[config.mk]
export PLATFORM = asap7
export DESIGN_NAME = flash_readback_uart_tx
export DESIGN_NICKNAME = d
export VERILOG_FILES = /design/src/rtl/flash_readback_uart_tx.sv
export SDC_FILE = /design/constraint.sdc
export NUM_CORES = 1
export LEC_CHECK = 0
export BUFFER_PORTS_ARGS = -buffer_cell BUFx2_ASAP7_75t_R
export CAP_MARGIN = 20
export CORE_ASPECT_RATIO = 1.1
export CORE_MARGIN = 1
export CORE_UTILIZATION = 59
export CORNER = BC
export CTS_BUF_LIST = BUFx8_ASAP7_75t_R
export DETAILED_ROUTE_END_ITERATION = 10
export MAX_ROUTING_LAYER = M5
export PLACE_DENSITY = 0.83
export SETUP_SLACK_MARGIN = 5.0
export SLEW_MARGIN = 0
export SYNTH_ARGS = -nofsm -noshare
export SYNTH_HDL_FRONTEND = slang
export SYNTH_SLANG_ARGS = --single-unit
[constraint.sdc]
# times in ps, capacitances in fF
create_clock -name clk -period 255 [get_ports clk]
set_input_delay 38.25 -clock clk [delete_from_list [all_inputs] [get_ports clk]]
set_output_delay 38.25 -clock clk [all_outputs]
set_load 0.5 [all_outputs]
[src/rtl/flash_readback_uart_tx.sv]
// flash_readback_uart_tx
//
// Readback path of the flash programmer. It pulls 64-bit words out of the
// spi_phy fetch FIFO and sends them byte by byte through uart_tx, so the
// host can compare them with what it wrote. This is the mirror image of the
// write path, which packs UART bytes into 64-bit words.
//
// Parameters:
//   FETCH_LATENCY  cycles from the fetch_out pulse until fetch_din is valid (1..3)
//   MSB_FIRST      1: send word[63:56] first, 0: send word[7:0] first
//
// Ports:
//   clk             system clock (CFGMCLK domain)
//   rst             synchronous active-high reset
//   start           one-cycle job request, only honoured while idle
//   byte_num        number of bytes in the job, sampled with start
//   done            one-cycle pulse once the last byte has left uart_tx
//   busy            high from an accepted start until done
//   tx_cnt          bytes completed in the current job
//   fetch_din       word from the fetch FIFO
//   fetch_out       one-cycle FIFO read strobe
//   fetch_empty_in  fetch FIFO empty flag
//   o_Tx_DV         one-cycle byte-valid pulse to uart_tx
//   o_Tx_Byte       byte to uart_tx, held until the next o_Tx_DV
//   i_Tx_Active     uart_tx is shifting a byte
//   i_Tx_Done       uart_tx byte complete pulse
module flash_readback_uart_tx #(
    parameter int FETCH_LATENCY = 1,
    parameter bit MSB_FIRST     = 1'b1
) (
    input  logic        clk,
    input  logic        rst,
    input  logic        start,
    input  logic [31:0] byte_num,
    output logic        done,
    output logic        busy,
    output logic [31:0] tx_cnt,
    input  logic [63:0] fetch_din,
    output logic        fetch_out,
    input  logic        fetch_empty_in,
    output logic        o_Tx_DV,
    output logic [7:0]  o_Tx_Byte,
    input  logic        i_Tx_Active,
    input  logic        i_Tx_Done
);

    typedef enum logic [2:0] {
        IDLE,
        FETCH,
        WAIT_DATA,
        LOAD,
        WAIT_DONE
    } state_t;

    localparam logic [1:0] LAT = 2'(FETCH_LATENCY);

    state_t      state;
    logic [31:0] remaining;
    logic [63:0] word;
    logic [2:0]  idx;
    logic [1:0]  lat_cnt;
    logic [7:0]  sel_byte;

    // Byte picked out of the captured word for the current index.
    always_comb begin
        sel_byte = 8'h00;
        if (MSB_FIRST) begin
            sel_byte = word[{3'd7 - idx, 3'b000} +: 8];
        end else begin
            sel_byte = word[{idx, 3'b000} +: 8];
        end
    end

    // Job sequencer. done, fetch_out and o_Tx_DV default low every cycle so
    // each of them is a single-cycle pulse. remaining counts down the bytes
    // still to be acknowledged; a partial last word simply ends the job
    // before idx reaches 7, which discards its trailing bytes.
    always_ff @(posedge clk) begin
        if (rst) begin
            state     <= IDLE;
            done      <= 1'b0;
            busy      <= 1'b0;
            tx_cnt    <= 32'd0;
            fetch_out <= 1'b0;
            o_Tx_DV   <= 1'b0;
            o_Tx_Byte <= 8'h00;
            remaining <= 32'd0;
            word      <= 64'd0;
            idx       <= 3'd0;
            lat_cnt   <= 2'd0;
        end else begin
            done      <= 1'b0;
            fetch_out <= 1'b0;
            o_Tx_DV   <= 1'b0;
            case (state)
                IDLE: begin
                    if (start) begin
                        if (byte_num == 32'd0) begin
                            done <= 1'b1;
                        end else begin
                            remaining <= byte_num;
                            tx_cnt    <= 32'd0;
                            busy      <= 1'b1;
                            state     <= FETCH;
                        end
                    end
                end
                FETCH: begin
                    if (!fetch_empty_in) begin
                        fetch_out <= 1'b1;
                        lat_cnt   <= 2'd0;
                        state     <= WAIT_DATA;
                    end
                end
                WAIT_DATA: begin
                    // lat_cnt is 0 in the cycle fetch_out is high, so the
                    // word is taken in the cycle it first becomes valid.
                    if (lat_cnt == LAT) begin
                        word  <= fetch_din;
                        idx   <= 3'd0;
                        state <= LOAD;
                    end else begin
                        lat_cnt <= lat_cnt + 2'd1;
                    end
                end
                LOAD: begin
                    if (!i_Tx_Active) begin
                        o_Tx_Byte <= sel_byte;
                        o_Tx_DV   <= 1'b1;
                        state     <= WAIT_DONE;
                    end
                end
                WAIT_DONE: begin
                    if (i_Tx_Done) begin
                        tx_cnt    <= tx_cnt + 32'd1;
                        remaining <= remaining - 32'd1;
                        if (remaining == 32'd1) begin
                            done  <= 1'b1;
                            busy  <= 1'b0;
                            state <= IDLE;
                        end else if (idx == 3'd7) begin
                            state <= FETCH;
                        end else begin
                            idx   <= idx + 3'd1;
                            state <= LOAD;
                        end
                    end
                end
                default: state <= IDLE;
            endcase
        end
    end

endmodule

== Yosys cells after proc, flatten, opt, wreduce, memory -nomap -nowiden ==
Index checks and enable logic that the tools add are counted.
Word-level totals
  register bits: 148
  input port bits: 102
  output and inout bits: 44
  word-level logic and storage cells: 88
Cells by class
  add/subtract/negate cells: 5
  equality and inequality tests: 17
  shift-type cells: 1
  muxes and demuxes: 37
  bitwise logic cells: 3
  reduce and logical (&&, ||, !) cells: 14
Operators by type and width (count)
  two-way mux 32 bit: 6
  one-hot mux 32 bit (2 select lines): 2
  variable part select 64 x 7 -> 8 bit: 1
  adder 32 x 1 -> 32 bit (second input constant): 1
  equality test 32 x 1 -> 1 bit (second input constant): 1
  zero test 32 bit: 1
  subtractor 32 x 1 -> 32 bit (second input constant): 1
  two-way mux 3 bit: 10
  inequality test 2 bit (second input constant): 10
  one-hot mux 3 bit (5 select lines): 1
  two-way mux 1 bit: 10
  AND reduction 5 bit: 2
  two-way mux 2 bit: 4
  equality test 3 x 2 -> 1 bit (second input constant): 2
  equality test 3 bit (second input constant): 2
  one-hot mux 3 bit (2 select lines): 1
  AND reduction 6 bit: 1
  nonzero test 2 bit: 3
  one-hot mux 1 bit (2 select lines): 2
  one-hot mux 2 bit (2 select lines): 1
  AND reduction 2 bit: 2
  AND reduction 4 bit: 1
  OR reduction 2 bit: 2
  adder 3 x 1 -> 3 bit (second input constant): 1
  7 further kinds: 9

== Depth between registers and ports, before layout ==
Gate-level depths: netlist of the first run.
  word-level depth: 5
  gate-level depth with buffers: 8
  mapped depth without buffers: 6

== Least setup slack after synthesis of the first run ==
Ideal clock, no wire load.
  path kind: register to register
  from: register tx_cnt[5]
  to: register tx_cnt[31]
  setup time: 5.7 ps
  arrival time: 232.3 ps
  required time: 249.3 ps
  path slack: 17.0 ps
  cell stages (with the launch flop): 7
  buffers on the path: 0
  clock period less this slack: 238.0 ps
  cell sequence: DFFHQNx1 > OR5x1 > OR5x2 > OR3x2 > OR4x1 > OR4x1 > AND3x2
On the way
  cells in the longest elaborated chain, start to end: 3
Ends and longest elaborated chain
  from (decl): RTL line 37  | output logic [31:0] tx_cnt,
  from (signal assigned): RTL line 135  | tx_cnt <= tx_cnt + 32'd1;
  adder 32 x 1 -> 32 bit: RTL line 135
  two-way mux 32 bit: RTL line 134  | if (i_Tx_Done) begin
  one-hot mux 32 bit (2 select lines): RTL line 95  | case (state)
No other way between the ends. The select of a mux whose other input is x is not followed.
A chain may end at the register's enable or synchronous reset.

== Final worst setup path of the first run ==
  from: register state[2]
  to: register tx_cnt[28]
On the way
  cells in the longest elaborated chain, start to end: 3
  elaborated cells on any way between the ends: 8
  classes of those cells: eq/ne: 4; mux: 1; reduce/logical: 3
Ends and longest elaborated chain
  from (decl): RTL line 57  | state_t state;
  from (signal assigned): RTL line 80  | state <= IDLE;
  from (signal assigned): RTL line 104  | state <= FETCH;
  from (signal assigned): RTL line 112  | state <= WAIT_DATA;
  equality test 3 bit / zero test 3 bit (equally long branches): RTL line 95
  inequality test 2 bit (no line) / nonzero test 2 bit (equally long branches)
  AND reduction 4 bit (no line)
Several ways; a longest one is shown, not always the timed one.

==> results of run 1 <==
[logic make-up (layout without fill, tap and decap cells)]
logic type / Yosys count / in the layout
and+or+nand+nor: 383 / 383
DFF: 148 / 148
buffers and inverters: 188 / 346
AOI/OAI and AO/OA: 277 / 277
xor gates and xnor gates: 1 / 1
[flip-flops by register name (all words and copies together) (netlist names)]
signal,count
done,1
lat_cnt,2
tx_cnt,32
busy,1
idx,3
o_Tx_Byte,8
remaining,32
o_Tx_DV,1
word,64
state,3
fetch_out,1
[cell usage in the layout (no fill, tap or decap), types with 9 or more instances in the layout]
cell type / count
AND5x1: 12
OR4x1: 36
AND4x1: 24
OA211x2: 98
OA21x2: 21
AO31x2: 19
BUFx2: 145
AO32x1: 21
AND3x1: 68
AOI21x1: 14
OAI21x1: 14
BUFx8: 17
DFFHQNx1: 148
OR2x2: 9
AOI221x1: 10
INVx1: 99
NOR2x1: 49
AO21x1: 66
BUFx6f: 16
OR3x1: 47
OR5x1: 14
AND2x2: 30
NAND2x1: 79
BUFx3: 53
[final timing paths]
check / startpoint / endpoint / slack, ps / cells after the start
min: fetch_empty_in / fetch_out / 6 / 3
max: state[2] / tx_cnt[28] / 13 / 6
min reg2reg: lat_cnt[1] / lat_cnt[1] / 37 / 1
max reg2reg: state[2] / tx_cnt[28] / 13 / 6
[per-stage QoR]
stage / TNS, ps / power, mW / utilization / cells
4_1_cts: 0 / 3.32 / 0.695 / 1267
3_5_place_dp: -2.62 / 2.57 / 0.666 / 1235
5_1_grt: 0 / 3.42 / 0.695 / 1267
2_1_floorplan: 0 / 2.28 / - / 997
3_3_place_gp: 0 / 2.56 / 0.666 / 1235
6_report: 0 / 3.33 / 0.695 / 1267
[critical path, delay by kind of cell (launching register included)]
family / cells / cell delay [ps]
AND/OR/NAND/NOR: 3 / 103
AO/OA/AOI/OAI: 2 / 61
flip-flops: 1 / 39
buffers and inverters: 1 / 27
[power breakdown]
group	internal, mW	switching, mW
Sequential	1.11	0.119
Clock	0.353	0.419
Combinational	0.635	0.700
Total	2.09	1.24
[area by class of cell]
class | count | area share
clock buffers | 17 | 0.0206
repair buffers | 214 | 0.121
well taps | 112 | 0.0226
flip-flops and latches | 148 | 0.298
clock inverters | 15 | 0.0204
inverters | 100 | 0.0303
multi-input cells | 661 | 0.486
[metal layers]
| layer | part of all wire | track usage |
|---|---|---|
| M7 | 0 | - |
| M6 | 0 | - |
| M5 | 0.032 | 0.0358 |
| M4 | 0.094 | 0.0267 |
| M3 | 0.51 | 0.260 |
| M2 | 0.36 | 0.289 |
==> flow_summary.toml, run 1 <==
[clock_tree]
cts_resized = 0
cts.sinks = 148
cts_buffer_depth = 2
ctsRootBufferMaster = "BUFx8"
clock_latency_ps = 50
cts_setup_buffers = 0
cts.clk_slew.worst_paths_ps = 15
cts_tree = "built"
cts_buffers = 17
htree_levels = 4
holdBufCountCts = 0

[yosys]
synth_cells = 997
synth_nets = 1099
synth.distinct_cells = 39
async_reset_ff_frac = 0
ys_seq_area_frac = 0.347
yosys.cell_count.top_type = "DFFHQNx1"
ys.warnings.count = 1
synth.area.top_cells = "DFFHQNx1 35%, OA211x2 9.2%, NAND2x1 5.6%"
synth_area_per_cell_um2 = 0.125
synthFlopType = "DFFHQNx1"
synth_compound_area_frac = 0.274
synth.largest_area_cell = "DFFHQNx1"
synth_common_cells = "148 x DFFHQNx1, 100 x INVx1, 98 x OA211x2, 84 x BUFx2, 80 x NAND2x1"
ys_seq_elements = 148
synth-adder-area-share = 0
netlist_area_um2 = 124
yosysTopAreaCellShare = 0.347
synth_simple_gate_area_frac = 0.289
synth_xor_xnor_area_share = 0.00129
synth_comb_area_leader = "simple AND/OR/NAND/NOR gates"

[global_route]
grt_use_total = 0.164
grt_pass1_wl_mm = 4.52
grt_pass1_vias = 9360
grt_max_degree = 49
grt-ovfl-total = 0

[sta]
whs_ps = 6.19
finalHoldViolations = 0
final-setup-viol-count = 0
finalMaxSlewViolations = 0
rsz0062_at_grt = "no"
finalCriticalPeriod_ps = 242
relSlewSlack = 0.700
fmax_ghz = 4.14
setup_ws_ps = 13.4
tightest_slew_ps = 96.0
skew_ps = 5.19
finalCritPeriodShare = 0.947

[critical_path]
arrival_ps = 281
slowest_delay_ps = 44
path_cells = "INVx1 > AOI211x1 > NOR2x1 > AND4x1 > AO31x2 > AND3x1"
slowest_stage = "AND4x1"
cp.required_ps = 295
worst-setup-path-type = "register to register"
cp_max_fo = 8
crit_path_end_kind = "register"
start_kind = "register"

[floorplan]
core_area_um2 = 208
start_util = 0.597
io_pins = 146
dieHeight_um = 17.2
die-area_um2 = 273
die_x_um = 15.8
rows = 56

[pwr]
p_leak_nw = 93.7
powerDensity_nw_per_um2 = 23000
max-vdd-ir-drop_uv = 8840

[place]
port_buffers = 145
dp_hpwl_mm = 2.06
gp_congestion = 0.668
place_ws_ps = -0.533
placed_area_um2 = 139

[drt]
routed-wl-m3_mm = 1.44
wl_m2_mm = 1.02
routed_wl_mm = 2.82
drtPass1Iterations = 4
first_iter_violations = 221
drc_errors = 0
vias = 10100
ant_nets = 0
detail_route.vias_per_cell = 7.97
avgRoutedWirePerCell_um = 2.23
m4_length_um = 266

[layout]
regArea_um2 = 43.2
drive_gt1_frac = 0.382
nNetsFinal = 1244
n_antenna_cell = 0
area_growth_pct = 16.3
stdcell_area_um2 = 145
fill_cells = 1095
multi_input_area_um2 = 70.3

[flow_run]
cap_violations = 0

[outcome]
status = "finished, final reports clean"

[min_path]
min_path_type = "input port to register"
(Power assumes the default switching activity.)
==> run 2, diff against run 1 <==
BUFFER_PORTS_ARGS = not set   (was -buffer_cell BUFx2_ASAP7_75t_R)
CORE_UTILIZATION = 65   (was 59)
DONT_BUFFER_PORTS = 1   (was not set)
PLACE_DENSITY = 0.84   (was 0.83)
SLEW_MARGIN = not set   (was 0)
==> flow_summary.toml, run 2 (synthesis gave the netlist of run 1 again) <==
[outcome]
status = "finished, final reports clean"

[min_path]
hp-start = "start"
min_path_type = "input port to register"

[pwr]
powerDensity_nw_per_um2 = 23500
p_total_mw = 3.24
max-vdd-ir-drop_uv = 7710
p_leak_nw = 88.8

[drt]
detail_route.vias_per_cell = 8.42
drtPass1Iterations = 4
routed_wl_mm = 2.90
routed-wl-m3_mm = 1.48
drc_errors = 0
vias = 9910
avgRoutedWirePerCell_um = 2.46
first_iter_violations = 373
m4_length_um = 365
wl_m2_um = 942
ant_nets = 0

[sta]
finalHoldViolations = 0
skew_ps = 4.26
final-setup-viol-count = 0
rsz0062_at_grt = "no"
finalCriticalPeriod_ps = 239
setup_ws_ps = 16.1
relSlewSlack = 0.703
whs_ps = 1.39
setup-tns-final_ps = 0
finalMaxSlewViolations = 0
tightest_slew_ps = 94.9
finalCritPeriodShare = 0.937
fmax_ghz = 4.19

[global_route]
grt-ovfl-total = 0
grt_pass1_vias = 8862
grt_pass1_wl_mm = 4.48
grt_use_total = 0.182
grt_max_degree = 37

[layout]
layout_common_cells = "148 x DFFHQNx1, 99 x INVx1, 98 x OA211x2"
largest_reg_flops = 64
drive_gt1_frac = 0.333
nNetsFinal = 1160
n_antenna_cell = 0
layout_commonest_cell = "DFFHQNx1"
top_regs = "word (64), remaining (32), tx_cnt (32)"
stdcell_area_um2 = 138
largest-register = "word"
area_growth_pct = 10.9

[clock_tree]
cts_buffers = 17
cts.clk_slew.worst_paths_ps = 16
cts.sinks = 148
cts_resized = 0
htree_levels = 4
clock_latency_ps = 49
ctsRootBufferMaster = "BUFx8"
cts_buffer_depth = 2
cts_tree = "built"

[critical_path]
r2r_start = "tx_cnt[8]"
slowest_stage = "OR5x2"
cp_max_fo = 7
start_kind = "register"
path_cells = "OR5x1 > OR5x2 > OR3x2 > OR4x1 > OR4x1 > AND3x2"
timing.critical_path.from = "tx_cnt[8]"
slowest_delay_ps = 47
arrival_ps = 283
path_buf_inv = 0
cp.required_ps = 299
worst-setup-path-type = "register to register"
critical-path-top-delay-family = "simple AND/OR/NAND/NOR gates"
crit_path_end_kind = "register"
path_common_cell = "OR4x1"

[floorplan]
start_util = 0.662
die-area_um2 = 251
core_area_um2 = 188
die_x_um = 15.2
dieHeight_um = 16.5
io_pins = 146
rows = 53

[place]
port_buffers = 0
place_ws_ps = 12.7
gp_congestion = 0.629
dp_hpwl_mm = 1.96
placed_area_um2 = 127

[flow_run]
cap_violations = 0
## run 2: changes by cell type in the layout (fill, tap and decap cells not counted), sizes merged
cell,before,now
BUF,231,149
INV,109,108
CKINVDC,6,5
## run 2: power breakdown
part / total, mW / leakage [nW] / internal [mW] / switching (mW)
sequential: 1.23 / 24.3 / 1.11 / 0.124
combinational: 1.23 / 60.5 / 0.550 / 0.680
clock: 0.778 / 4.02 / 0.378 / 0.400
## run 2: cell type report
| cell class | instances | area (µm²) |
|---|---|---|
| fill | 876 | 49.9 |
| tap | 106 | 3.09 |
| clock buffer | 19 | 3.32 |
| clock inverter | 13 | 2.43 |
| timing repair buffer | 130 | 11.1 |
| multi-input combinational | 661 | 70.3 |
| inverter | 100 | 4.39 |
| sequential | 148 | 43.2 |
## run 2: stage by stage
stage / utilization / cells
finish: 0.734 / 1177
floorplan: - / 997
CTS: 0.734 / 1177
detailed placement: 0.675 / 1071
global route: 0.734 / 1177
global placement: 0.675 / 1071
## run 2: timing repair
| item | 4_1_cts | 5_1_grt |
|---|---|---|
| hold endpoints to repair | 82 | 0 |
| setup buffers | 0 | 0 |
| hold buffers | 74 | 0 |
## run 2: path summary, 6_finish.rpt
path                endpoint  slack [ps]  cells after the start
setup reg to reg  tx_cnt[31]          16                      6
hold / removal          done           1                      2
hold reg to reg   lat_cnt[1]          36                      1
setup / recovery  tx_cnt[31]          16                      6
## run 2: per-layer routing
layer	part of all wire	global-route usage	vias to the layer above
M1	-	-	3737
M3	0.51	0.294	816
M5	0.037	0.0353	0
M4	0.13	0.0412	120
M6	0	-	0
M7	0	-	-
M2	0.33	0.307	5237
## run 2: worst reg2reg max path, delay by kind of cell (launching register included)
family        cells  stage delay (ps)
simple gates      6              192
flops             1               42
==> run 3, diff against run 2 <==
ABC_AREA = 0   (was not set)
CORE_UTILIZATION = 58   (was 65)
PLACE_DENSITY = 0.76   (was 0.84)
==> flow_summary.toml, run 3 (synthesis gave the netlist of run 1 again) <==
[outcome]
status = "finished, final reports clean"

[clock_tree]
clock_latency_ps = 50
cts_buffer_depth = 2
cts_buffers = 17
cts.sinks = 148
htree_levels = 4
ctsRootBufferMaster = "BUFx8"
cts_tree = "built"
cts.clk_slew.worst_paths_ps = 16

[sta]
finalCriticalPeriod_ps = 243
setup-tns-final_ps = 0
whs_ps = 4.86
relSlewSlack = 0.662
finalMaxSlewViolations = 0
final-setup-viol-count = 0
finalHoldViolations = 0
skew_ps = 5.65
tightest_slew_ps = 108
fmax_ghz = 4.11
rsz0062_at_grt = "no"
finalCritPeriodShare = 0.955

[critical_path]
path_common_cell = "OR4x1"
crit_end = "tx_cnt[31]"
timing.critical_path.from = "tx_cnt[9]"
reg2reg_depth = 6
r2r_start = "tx_cnt[9]"
arrival_ps = 289
worstReg2RegEnd = "tx_cnt[31]"
slowest_delay_ps = 47
cp.required_ps = 301
critical-path-top-delay-family = "simple AND/OR/NAND/NOR gates"
start_kind = "register"
crit_path_end_kind = "register"
path_buf_inv = 0
slowest_stage = "OR5x2"
cp_num_cells = 6
cp_max_fo = 7
path_cells = "OR5x1 > OR5x2 > OR3x2 > OR4x1 > OR4x1 > AND3x2"
rrSetupSlack_ps = 12
worst-setup-path-type = "register to register"

[drt]
ant_nets = 0
routed-wl-m3_mm = 1.43
drc_errors = 0
detail_route.vias_per_cell = 8.18
routed_wl_mm = 2.86
first_iter_violations = 282
wl_m2_mm = 1.03
top_layer = "M5"
avgRoutedWirePerCell_um = 2.42
m4_length_um = 296
vias = 9673
drtPass1Iterations = 4

[floorplan]
rows = 56
start_util = 0.590
die-area_um2 = 277
io_pins = 146
dieHeight_um = 17.4
die_x_um = 16.0
core_area_um2 = 211

[global_route]
grt_max_degree = 55
grt_use_total = 0.160
grt-ovfl-total = 0
grt_pass1_wl_mm = 4.47
grt_pass1_vias = 8804

[pwr]
max-vdd-ir-drop_uv = 6870
powerDensity_nw_per_um2 = 23400
p_leak_nw = 88.4

[layout]
layout_common_cells = "148 x DFFHQNx1, 99 x INVx1, 98 x OA211x2"
largest-register = "word"
drive_gt1_frac = 0.333
n_antenna_cell = 0
nNetsFinal = 1160
layout_commonest_cell = "DFFHQNx1"
area_growth_pct = 10.4
largest_reg_flops = 64
top_regs = "word (64), remaining (32), tx_cnt (32)"

[min_path]
min_path_type = "input port to register"

[place]
gp_congestion = 0.644
dp_hpwl_mm = 1.98
port_buffers = 0

[flow_run]
cap_violations = 0
## run 3: changes by cell type in the layout (fill, tap and decap cells not counted), sizes merged
cell	delta
INV	+4
BUF	-2
CKINVDC	-2
## run 3: power breakdown
part | switching (mW) | internal (mW) | leakage (nW)
Clock | 0.402 | 0.346 | 3.79
Combinational | 0.674 | 0.563 | 60.3
Sequential | 0.122 | 1.11 | 24.3
Total | 1.20 | 2.01 | 88.4
## run 3: metrics by stage
stage	total power, mW	instances	worst slack, ps	area, µm²	utilization
6_report	3.21	1183	11.5	137	0.652
3_3_place_gp	2.44	1076	10.4	127	0.602
2_1_floorplan	2.28	997	17.0	124	-
5_1_grt	3.29	1183	9.55	137	0.652
4_1_cts	3.20	1180	15.6	137	0.651
3_5_place_dp	2.45	1076	8.97	127	0.602
## run 3: per-layer routing
metal / vias up / global-route usage
M1: 3737 / -
M2: 5154 / 0.272
M3: 675 / 0.255
M4: 107 / 0.0354
M5: 0 / 0.0354
M6: 0 / -
M7: - / -
## run 3: layout make-up
type	instances	area (µm²)
Inverter	100	4.39
Multi-Input combinational cell	661	70.3
Timing Repair Buffer	130	11.0
Clock inverter	15	2.14
Clock buffer	17	2.97
Fill cell	1079	73.3
Sequential cell	148	43.2
Tap cell	112	3.27
## run 3: worst min-delay path by stage
stage | startpoint | slack [ps] | end | depth (start not counted)
final | fetch_din[31] | 5 | word[31] | 2
after global placement | lat_cnt[1] | 37 | lat_cnt[1] | 1
after global routing | fetch_din[14] | 3 | word[14] | 2
after detailed placement | lat_cnt[1] | 37 | lat_cnt[1] | 1
after CTS | start | 0.09 | done | 2
after floorplan | lat_cnt[1] | 35 | lat_cnt[1] | 1
## run 3: timing repair
action	in CTS	in global routing
resized for setup	0	0
hold endpoints to repair	83	3
hold buffers	72	3
setup buffers	0	0
## run 3: worst register-to-register path, stage by stage (launching register included)
cell      delay (ps)
DFFHQNx1          45
OR5x1             41
OR5x2             48
OR3x2             36
OR4x1             29
OR4x1             27
AND3x2            14
